File: config.mk
export PLATFORM = asap7
export DESIGN_NAME = cond_issue_ctrl
export DESIGN_NICKNAME = d
export VERILOG_FILES = /design/src/rtl/cond_issue_ctrl.sv
export SDC_FILE = /design/constraint.sdc
export NUM_CORES = 1
export LEC_CHECK = 0
export BUFFER_PORTS_ARGS = -buffer_cell BUFx2_ASAP7_75t_R
export CAP_MARGIN = 20
export CORE_MARGIN = 1
export CORE_UTILIZATION = 40
export CORNER = BC
export CTS_BUF_LIST = BUFx2_ASAP7_75t_R BUFx4_ASAP7_75t_R BUFx8_ASAP7_75t_R
export CTS_CLUSTER_DIAMETER = 5
export CTS_CLUSTER_SIZE = 16
export DETAILED_ROUTE_END_ITERATION = 16
export PLACE_DENSITY_LB_ADDON = 0.08
export SYNTH_ARGS = -nofsm -noshare
export SYNTH_HDL_FRONTEND = slang
export SYNTH_SLANG_ARGS = --single-unit
File: constraint.sdc
# times in ps, capacitances in fF
create_clock -name clk -period 240 [get_ports clk]
set_input_delay 48 -clock clk [delete_from_list [all_inputs] [get_ports clk]]
set_output_delay 48 -clock clk [all_outputs]
set_load 1 [all_outputs]
File: src/rtl/cond_issue_ctrl.sv
// cond_issue_ctrl: conditional-execution sequencer holding the NZCV flags.
//   clk, rst                   : clock, synchronous active-high reset
//   req_valid/ready/op/in1/in2/cond/setflags/tag : operation request (accepted in IDLE)
//   alu_valid/op/in1/in2       : one-cycle issue to the ALU with registered operands
//   alu_done/result/flags      : ALU completion, only honoured while waiting
//   rsp_valid/ready/result/executed/error/tag : response, held until accepted
//   flags, flags_wr, flags_wdata : architectural NZCV register and its direct load
module cond_issue_ctrl #(
   parameter int DATA_W      = 32,
   parameter int OP_W        = 4,
   parameter int ALU_TIMEOUT = 16
) (
   input  logic              clk,
   input  logic              rst,
   input  logic              req_valid,
   output logic              req_ready,
   input  logic [OP_W-1:0]   req_op,
   input  logic [DATA_W-1:0] req_in1,
   input  logic [DATA_W-1:0] req_in2,
   input  logic [3:0]        req_cond,
   input  logic              req_setflags,
   input  logic [3:0]        req_tag,
   output logic              alu_valid,
   output logic [OP_W-1:0]   alu_op,
   output logic [DATA_W-1:0] alu_in1,
   output logic [DATA_W-1:0] alu_in2,
   input  logic              alu_done,
   input  logic [DATA_W-1:0] alu_result,
   input  logic [3:0]        alu_flags,
   output logic              rsp_valid,
   input  logic              rsp_ready,
   output logic [DATA_W-1:0] rsp_result,
   output logic              rsp_executed,
   output logic              rsp_error,
   output logic [3:0]        rsp_tag,
   output logic [3:0]        flags,
   input  logic              flags_wr,
   input  logic [3:0]        flags_wdata
);
   localparam int CW = $clog2(ALU_TIMEOUT);
   typedef enum logic [2:0] {IDLE, EVAL, ISSUE, WAIT, RESP} state_t;
   state_t state_q, state_d;
   logic [3:0] flags_q, flags_d, cond_q, cond_d, tag_q, tag_d;
   logic [OP_W-1:0] op_q, op_d;
   logic [DATA_W-1:0] in1_q, in1_d, in2_q, in2_d, res_q, res_d;
   logic setf_q, setf_d, exec_q, exec_d, err_q, err_d;
   logic [CW-1:0] cnt_q, cnt_d;
   logic cond_ok, cond_rsvd, fn, fz, fc, fv;
   assign {fn, fz, fc, fv} = flags_q;
   assign cond_rsvd = cond_q > 4'd8;
   always_comb begin
      case (cond_q)
         4'd0:    cond_ok = 1'b1;
         4'd1:    cond_ok = fz;
         4'd2:    cond_ok = !fz && fn == fv;
         4'd3:    cond_ok = fn != fv;
         4'd4:    cond_ok = fn == fv;
         4'd5:    cond_ok = fz || fn != fv;
         4'd6:    cond_ok = fc && !fz;
         4'd7:    cond_ok = !fc;
         4'd8:    cond_ok = fc;
         default: cond_ok = 1'b0;
      endcase
   end
   always_ff @(posedge clk) begin
      if (rst) begin
         state_q <= IDLE;
         flags_q <= '0;
         cond_q  <= '0;
         tag_q   <= '0;
         op_q    <= '0;
         in1_q   <= '0;
         in2_q   <= '0;
         res_q   <= '0;
         setf_q  <= 1'b0;
         exec_q  <= 1'b0;
         err_q   <= 1'b0;
         cnt_q   <= '0;
      end else begin
         state_q <= state_d;
         flags_q <= flags_d;
         cond_q  <= cond_d;
         tag_q   <= tag_d;
         op_q    <= op_d;
         in1_q   <= in1_d;
         in2_q   <= in2_d;
         res_q   <= res_d;
         setf_q  <= setf_d;
         exec_q  <= exec_d;
         err_q   <= err_d;
         cnt_q   <= cnt_d;
      end
   end
   // A WAIT completion with setflags overrides a simultaneous direct flag load.
   always_comb begin
      state_d = state_q;
      flags_d = flags_wr ? flags_wdata : flags_q;
      cond_d  = cond_q;
      tag_d   = tag_q;
      op_d    = op_q;
      in1_d   = in1_q;
      in2_d   = in2_q;
      res_d   = res_q;
      setf_d  = setf_q;
      exec_d  = exec_q;
      err_d   = err_q;
      cnt_d   = cnt_q;
      case (state_q)
         IDLE: if (req_valid) begin
            state_d = EVAL;
            cond_d  = req_cond;
            tag_d   = req_tag;
            op_d    = req_op;
            in1_d   = req_in1;
            in2_d   = req_in2;
            setf_d  = req_setflags;
         end
         EVAL: begin
            state_d = (cond_ok && !cond_rsvd) ? ISSUE : RESP;
            res_d   = '0;
            exec_d  = 1'b0;
            err_d   = cond_rsvd;
         end
         ISSUE: begin
            state_d = WAIT;
            cnt_d   = '0;
         end
         WAIT: if (alu_done) begin
            state_d = RESP;
            res_d   = alu_result;
            exec_d  = 1'b1;
            err_d   = 1'b0;
            flags_d = setf_q ? alu_flags : flags_d;
         end else if (cnt_q == CW'(ALU_TIMEOUT - 1)) begin
            state_d = RESP;
            res_d   = '0;
            exec_d  = 1'b0;
            err_d   = 1'b1;
         end else begin
            cnt_d   = cnt_q + 1'b1;
         end
         RESP: state_d = rsp_ready ? IDLE : RESP;
         default: state_d = IDLE;
      endcase
   end
   always_comb begin
      req_ready = state_q == IDLE && !rst;
      alu_valid = state_q == ISSUE;
      rsp_valid = state_q == RESP;
   end
   assign alu_op       = op_q;
   assign alu_in1      = in1_q;
   assign alu_in2      = in2_q;
   assign rsp_result   = res_q;
   assign rsp_executed = exec_q;
   assign rsp_error    = err_q;
   assign rsp_tag      = tag_q;
   assign flags        = flags_q;
endmodule
==> metrics.txt, run 1 <==
status completed; Clock Sinks 122; post-synthesis cell count ~620; YS warnings 1; Final Hold Fails 0; global-route wire length before repair 2.98 mm; Die Y 16.1 um; GRT Residual Overflow 0; Inserted Diodes 0; hold buffers post-CTS 0; share of cells above drive strength 1 0.506; number of vias per cell 6.41; commonest non-fill, non-tap cell in the layout BUFx2; Die W 16.1 um; port bufs 235; global placement routability congestion around 0.55; Total GRT Usage 0.0880; RR Endpoint rsp_result[11]; Tcrit/Tclk final 0.957; Critical Path RT 192 ps; FF/Latch Area 35.6 um2; # DRC 0; via count ~6100; non-filler instance count after layout 953; post-layout min period 230 ps; fillers 1035; largest net degree at the start of global routing 53; Core ar. 193 um2; DP Worst Slack 20.7 ps; WL M4 roughly 200 um; Root Buffer BUFx4; remaining antenna violation count after routing 0; Final HPWL DP 1.40 mm; DRT iter0 DRCs 130; vias in the first global route 6021; worst path cell trace BUFx6f, AND3x2, AND2x2, BUFx2; Syn Std Cell Area about 80 um2; internal power 1.71 mW; leading cell types in the layout, fill and taps excluded BUFx2 (235), INVx1 (152), DFFHQNx1 (121); Nets about 960; Peak VDD IR 6180 uV; TritonCTS clock tree done; Sequential Power Share 0.400; worst clock skew between 3 and 4 ps; Synth Register Bits about 120; Slew @ Worst Pin around 120 ps; M2 WL a little over 700 um; Switching Fraction 0.307; post-place instance area 97.0 um2; Power, Total 2.46 mW; Setup violations, final 0; Max Clock Freq 4.36 GHz; Slew Limit Fails 0; Comb pwr share 0.312; post-synthesis sequential area ratio 0.446; wire per inst 1.99 um; CP max stage cell DFFHQNx1; asr flop ratio synth 0; Critical path origin state_q[0]; die area 260 um2; Clk Latency, worst-skew pair 57 ps; hold depth 2; CP Capture Type output pin; Mean Syn Cell Area 0.129 um2; Leakage 61.5 nW; crit path kind reg2out; Slew headroom 0.622; reg2reg start cnt_q[1]; CTS clk-pin slew, worst paths 14 ps; Max FO, Critical Path 9; Post-Route WL 1.90 mm; worst hold path class in2reg; flop-to-flop setup slack approximately 27 ps; initial core utilization 0.412; total of max-cap violations 0; Clk network pwr share 0.288; Worst Hold Endpoint alu_in2[20]; H-Tree Depth 4; Row Count 51; M3 wire len 823 um; I/O pins 236; Unique masters post-synth 33; maximum root-to-sink buffer count 2; Hold Slack 9.51 ps; Post-synth top flop DFFHQNx1; drt first pass iters 4; multi-input logic area 32.8 um2; placed cell count 921; Final WS setup 10.4 ps; cell count of the worst reg-to-reg path 6; cell area after layout 101 um2; Area Growth Syn to Fin 27.2%; Post-Syn Nets 741; startpoint of the worst hold path req_in2[20]; type of origin of the critical path flip-flop; NetSw ~750 uW; setup TNS 0 ps; crit-path max cell delay 42 ps; Final Util 0.525; CTS buffer count 17; RSZ-0062 raised after global routing false; worst path arrival time ~180 ps; Power per Cell Area 24300 nW/um2
-- worst max path at each step --
stage / endpoint / slack [ps] / cells after the start
4_1_cts: req_ready / 1 / 4
2_1_floorplan: req_ready / 34 / 5
3_5_place_dp: rsp_result[5] / 21 / 7
6_report: req_ready / 10 / 4
3_3_place_gp: rsp_result[5] / 23 / 7
5_1_grt: req_ready / 3 / 4
-- layout make-up --
class                   instances  area share
multi-input cells             291       0.324
clock inverters                13      0.0116
inverters                     155      0.0674
repair buffers                252       0.186
clock buffers                  18      0.0303
well taps                     102      0.0293
flip-flops and latches        122       0.351
-- routing by layer --
layer / up-vias / share of wire / track usage
M1: 2462 / - / -
M5: 4 / 0.077 / 0.0478
M4: 146 / 0.11 / 0.0429
M3: 408 / 0.43 / 0.158
M7: - / 0 / 0
M2: 3090 / 0.38 / 0.187
M6: 0 / 0 / 0
-- cells by family (layout without fill, tap and decap cells) --
logic type / Yosys count / in the layout / share of synthesized area
buffers and inverters: 205 / 438 / 0.143
and+or+nand+nor: 76 / 76 / 0.112
DFF: 122 / 122 / 0.446
AOI/OAI and AO/OA: 213 / 213 / 0.295
xor gates and xnor gates: 2 / 2 / 0.00402
-- cells in the mapped netlist, types with 2 or more instances --
| cell | count | area, um2 |
|---|---|---|
| OA21x2 | 10 | 1.02 |
| OA211x2 | 84 | 9.80 |
| BUFx6f | 4 | 0.583 |
| DFFHQNx1 | 122 | 35.6 |
| OR2x2 | 3 | 0.262 |
| BUFx3 | 5 | 0.437 |
| AND2x4 | 29 | 4.23 |
| AO21x1 | 79 | 6.91 |
| NOR2x1 | 6 | 0.525 |
| INVx1 | 153 | 6.69 |
| OAI22x1 | 32 | 4.67 |
| OR4x1 | 3 | 0.306 |
| OR3x1 | 3 | 0.262 |
| XNOR2x2 | 2 | 0.321 |
| BUFx12f | 3 | 0.787 |
| OAI21x1 | 2 | 0.233 |
| BUFx2 | 38 | 2.77 |
| AND3x1 | 5 | 0.437 |
| NAND2x1 | 12 | 1.05 |
| AOI21x1 | 2 | 0.233 |
| AND2x2 | 9 | 0.787 |
-- registers in the layout, indices dropped and copies added, names as in the netlist --
register and count:
flags 4, alu_in1 32, alu_op 4, cond_q 4, alu_in2 32, rsp_executed 1, state_q 3, setf_q 1
rsp_result 32, cnt_q 4, rsp_error 1, rsp_tag 4
-- worst max-delay path, delay by kind of cell (launching register included) --
kind	cells	cell delay, ps
flip-flops	1	42
buffers and inverters	2	33
AND/OR/NAND/NOR	2	48
-- power by group through the flow --
stage,combinational (mW),clock [mW],sequential (mW)
2_1_floorplan,0.599,0,1.00
3_5_place_dp,0.765,0,1.01
5_1_grt,0.806,0.744,0.989
6_report,0.767,0.710,0.985
4_1_cts,0.769,0.721,0.985
3_3_place_gp,0.760,0,1.01
-- what timing repair did --
action / 4_1_cts / 5_1_grt
endpoints found under the hold margin: 0 / 0
endpoints found under the setup margin: 0 / 1
setup buffers: 0 / 1
resized for setup: 0 / 2
(Power assumes the default switching activity.)
==> run 2: changes to the inputs <==
clock period = 200 ps   (was 240 ps; I/O delays follow)
==> metrics.txt, run 2 (same netlist as run 1, synthesis figures left out) <==
Total GRT Usage 0.0870; Sequential Power Share 0.390; placed cell count 928; worst path arrival time approximately 170 ps; setup TNS -7.42 ps; leading cell types in the layout, fill and taps excluded BUFx2 (296), INVx1 (152), DFFHQNx1 (121); Final Util 0.560; Nets 1038; RR Endpoint rsp_result[2]; crit path to rsp_valid; Slew @ Worst Pin 88.9 ps; Switching Fraction 0.289; Inserted Diodes 0; reg2reg start state_q[0]; via count 6391; Slew headroom 0.722; global-route wire length before repair 2.95 mm; TritonCTS clock tree done; non-filler instance count after layout 1028; flop-to-flop setup slack 9 ps; share of cells above drive strength 1 0.548; Critical Path RT approximately 160 ps; Clk Latency, worst-skew pair 57 ps; Clk network pwr share 0.274; Final HPWL DP 1.39 mm; Core ar. 193 um2; Area Growth Syn to Fin 35.8%; H-Tree Depth 4; worst clock skew 3.25 ps; Setup violations, final 2; Final WS setup -5.22 ps; internal power 2.15 mW; Die Y 16.1 um; Root Buffer BUFx4; crit path kind reg2out; total of max-cap violations 0; type of origin of the critical path flip-flop; global placement routability congestion 0.543; Final Hold Fails 0; Clock Sinks 122; status finished, violations left; Die W 16.1 um; Max FO, Critical Path 5; worst hold path class in2reg; largest net degree at the start of global routing 53; I/O pins 236; Row Count 51; Max Clock Freq 4.87 GHz; post-layout min period about 210 ps; Post-Route WL 1.93 mm; GRT Residual Overflow 0; Power per Cell Area 28000 nW/um2; Slew Limit Fails 0; CP Capture Type output pin; number of vias per cell 6.22; NetSw 874 uW; RSZ-0062 raised after global routing true; port bufs 235; CTS clk-pin slew, worst paths 11 ps; CTS buffer count 17; Critical path origin state_q[0]; commonest non-fill, non-tap cell in the layout BUFx2; Hold Slack roughly 3.4 ps; Peak VDD IR around 6600 uV; Power, Total about 3.0 mW; drt first pass iters 5; failing checks setup timing; vias in the first global route 6055; initial core utilization 0.412; Leakage 67.6 nW; cell count of the worst reg-to-reg path 6; wire per inst between 1.5 and 2 um; # DRC 0; die area ~260 um2; Tcrit/Tclk final 1.03; maximum root-to-sink buffer count 2; remaining antenna violation count after routing 0; DRT iter0 DRCs 162; fillers about 1000; Comb pwr share 0.336
## run 2: cell types whose count changed in the layout (fill, tap and decap cells not counted), moves of 2 or more
cell	delta
AND2x2	-3
AND2x4	+3
AND3x4	+2
BUFx2	+61
BUFx3	+10
BUFx6f	+5
BUFx8	+2
INVx3	+4
INVx4	-6
INVx6	-3
## run 2: what timing repair did
action / in CTS / in global routing
pin swaps: 2 / 11
setup buffers: 8 / 1
hold buffers: 0 / 62
gates resized for setup: 10 / 5
setup endpoints to repair: 3 / 23
hold endpoints to repair: 0 / 63
## run 2: layout make-up
type,count,area (um2),share of cell area
Clock buffer,22,3.57,0.0330
Clock inverter,8,0.554,0.00512
Inverter,155,6.84,0.0632
Multi-Input combinational cell,291,33.2,0.307
Sequential cell,122,35.6,0.329
Tap cell,102,2.97,0.0275
Timing Repair Buffer,328,25.5,0.236
## run 2: critical path, stage by stage (launching register included)
cell	delay, ps
DFFHQNx1	45
BUFx3	22
AND2x4	16
AND2x4	13
BUFx6f	11
## run 2: worst min path at each step
stage	start	end	slack, ps	cells after the start
6_report	req_cond[3]	cond_q[3]	3	2
5_1_grt	req_cond[2]	cond_q[2]	0.01	2
2_1_floorplan	rsp_result[0]	rsp_result[0]	46	2
3_3_place_gp	rsp_result[4]	rsp_result[4]	47	2
3_5_place_dp	rsp_result[15]	rsp_result[15]	47	2
4_1_cts	rst	rsp_executed	0.05	2
## run 2: power groups by stage
| stage | sequential, mW | clock, mW | combinational [mW] |
|---|---|---|---|
| after floorplan | 1.20 | 0 | 0.719 |
| final | 1.18 | 0.830 | 1.02 |
| after detailed placement | 1.21 | 0 | 0.935 |
| after global routing | 1.19 | 0.872 | 1.06 |
| after global placement | 1.21 | 0 | 0.928 |
| after CTS | 1.18 | 0.841 | 0.978 |
## run 2: per-stage QoR
| stage | instance area [um2] | setup slack (ps) |
|---|---|---|
| floorplan | 79.7 | 1.05 |
| global placement | 98.2 | 16.0 |
| detailed placement | 98.2 | 12.6 |
| CTS | 103 | -7.06 |
| global route | 108 | -12.8 |
| finish | 108 | -5.22 |
## run 2: layer usage
layer,wire [um],GRT usage
M5,142,0.0451
M6,0,0
M2,730,0.185
M4,211,0.0486
M7,0,0
M3,841,0.153
==> run 3: changes to the inputs <==
CORE_MARGIN = 1.5   (was 1)
CORE_UTILIZATION = 47   (was 40)
==> metrics.txt, run 3 (same netlist as run 1, synthesis figures left out) <==
maximum root-to-sink buffer count 2; WL M4 238 um; port bufs 235; Final WS setup -0.200 ps; Sequential Power Share 0.388; Clk network pwr share 0.281; total of max-cap violations 0; FF/Latch Area 35.6 um2; Power, Total slightly above 3 mW; Slew @ Worst Pin 89.7 ps; commonest non-fill, non-tap cell in the layout BUFx2; largest net degree at the start of global routing 42; H-Tree Depth 4; die area 257 um2; Die Y 16.0 um; Leakage 68.0 nW; fillers 881; Final Hold Fails 0; remaining antenna violation count after routing 0; Switching Fraction 0.295; TritonCTS clock tree done; status finished, violations left; multi-input logic area 33.3 um2; M3 wire len 935 um; crit path kind reg2out; Die W approximately 16 um; cell area after layout around 110 um2; Core ar. about 160 um2; I/O pins 236; setup TNS -0.200 ps; placed cell count 922; Peak VDD IR 9730 uV; CTS buffer count 17; number of vias per cell between 6 and 7; leading cell types in the layout, fill and taps excluded BUFx2 (302), INVx1 (152), DFFHQNx1 (120); Critical Path RT 160 ps; RSZ-0062 raised after global routing true; CP Capture Type output pin; Slew headroom 0.720; M2 WL 712 um; initial core utilization 0.485; Nets between 1000 and 1500; Setup violations, final 1; Clock Sinks 122; vias in the first global route ~6000; worst clock skew between 2 and 3 ps; CTS clk-pin slew, worst paths 12 ps; failing checks setup timing; Clk Latency, worst-skew pair 56 ps; Final HPWL DP roughly 1.5 mm; type of origin of the critical path flip-flop; wire per inst 1.96 um; Row Count between 40 and 50; via count 6521; Post-Route WL between 2 and 2.5 mm; Max FO, Critical Path 3; Slew Limit Fails 0; post-place instance area 97.8 um2; Area Growth Syn to Fin 36.4%; worst path arrival time 160 ps; worst hold path class in2reg; flop-to-flop setup slack 6 ps; global-route wire length before repair just over 3 mm; share of cells above drive strength 1 0.555; Comb pwr share 0.332; global placement routability congestion approximately 0.56; Max Clock Freq between 4 and 5 GHz; non-filler instance count after layout 1032; Inserted Diodes 0; Total GRT Usage 0.0928; post-layout min period 200 ps; # DRC 0; GRT Residual Overflow 0; DRT iter0 DRCs 181; internal power between 2 and 2.5 mW; NetSw 902 uW; Root Buffer BUFx4; Tcrit/Tclk final 1.00; drt first pass iters 4; Power per Cell Area 28100 nW/um2
## run 3: cell count changes in the layout (fill, tap and decap cells not counted), sizes merged
cell and change:
BUF +9, INV +3
## run 3: path summary, 6_finish.rpt
check	startpoint	end	cells past startpoint
setup / recovery	state_q[1]	req_ready	4
hold / removal	req_in2[10]	alu_in2[10]	2
setup reg to reg	state_q[0]	rsp_result[30]	7
hold reg to reg	rsp_result[17]	rsp_result[17]	2
## run 3: power groups by stage
stage	clock network [mW]	logic (mW)	registers [mW]
floorplan	0	0.719	1.20
global placement	0	0.932	1.21
detailed placement	0	0.941	1.21
CTS	0.866	0.982	1.19
global route	0.897	1.06	1.19
finish	0.857	1.01	1.19
## run 3: per-layer routing
metal / global-route usage / vias to the layer above / part of all wire
M1: - / 2634 / -
M2: 0.179 / 3279 / 0.35
M3: 0.172 / 459 / 0.46
M4: 0.0601 / 149 / 0.12
M5: 0.0472 / 0 / 0.069
M6: 0 / 0 / 0
M7: 0 / - / 0
## run 3: critical path, cell delays in order (launching register included)
cell	delay, ps
DFFHQNx1	40
BUFx3	17
AND3x4	21
AND2x4	15
BUFx6f	11
## run 3: timing repair
item                                    4_1_cts  5_1_grt
setup buffers                                10        0
gates resized for setup                      12        8
gates cloned                                  0        0
endpoints found under the setup margin        3       18
endpoints found under the hold margin         0       70
hold buffers                                  0       69
pin swaps                                     1        0
## run 3: stage by stage
stage / util / setup WS, ps / hold slack (ps)
finish: 0.661 / -0.200 / 4.24
CTS: 0.629 / 0.0928 / 0.634
floorplan: - / 1.05 / 46.5
global placement: 0.595 / 17.5 / 47.3
detailed placement: 0.595 / 15.1 / 47.3
global route: 0.661 / -6.98 / 0.108
## run 3: area by class of cell
class	count	area share
tap	94	0.0252
sequential	122	0.327
clock inverter	11	0.00778
multi-input combinational	291	0.306
clock buffer	21	0.0322
timing repair buffer	338	0.239
inverter	155	0.0629
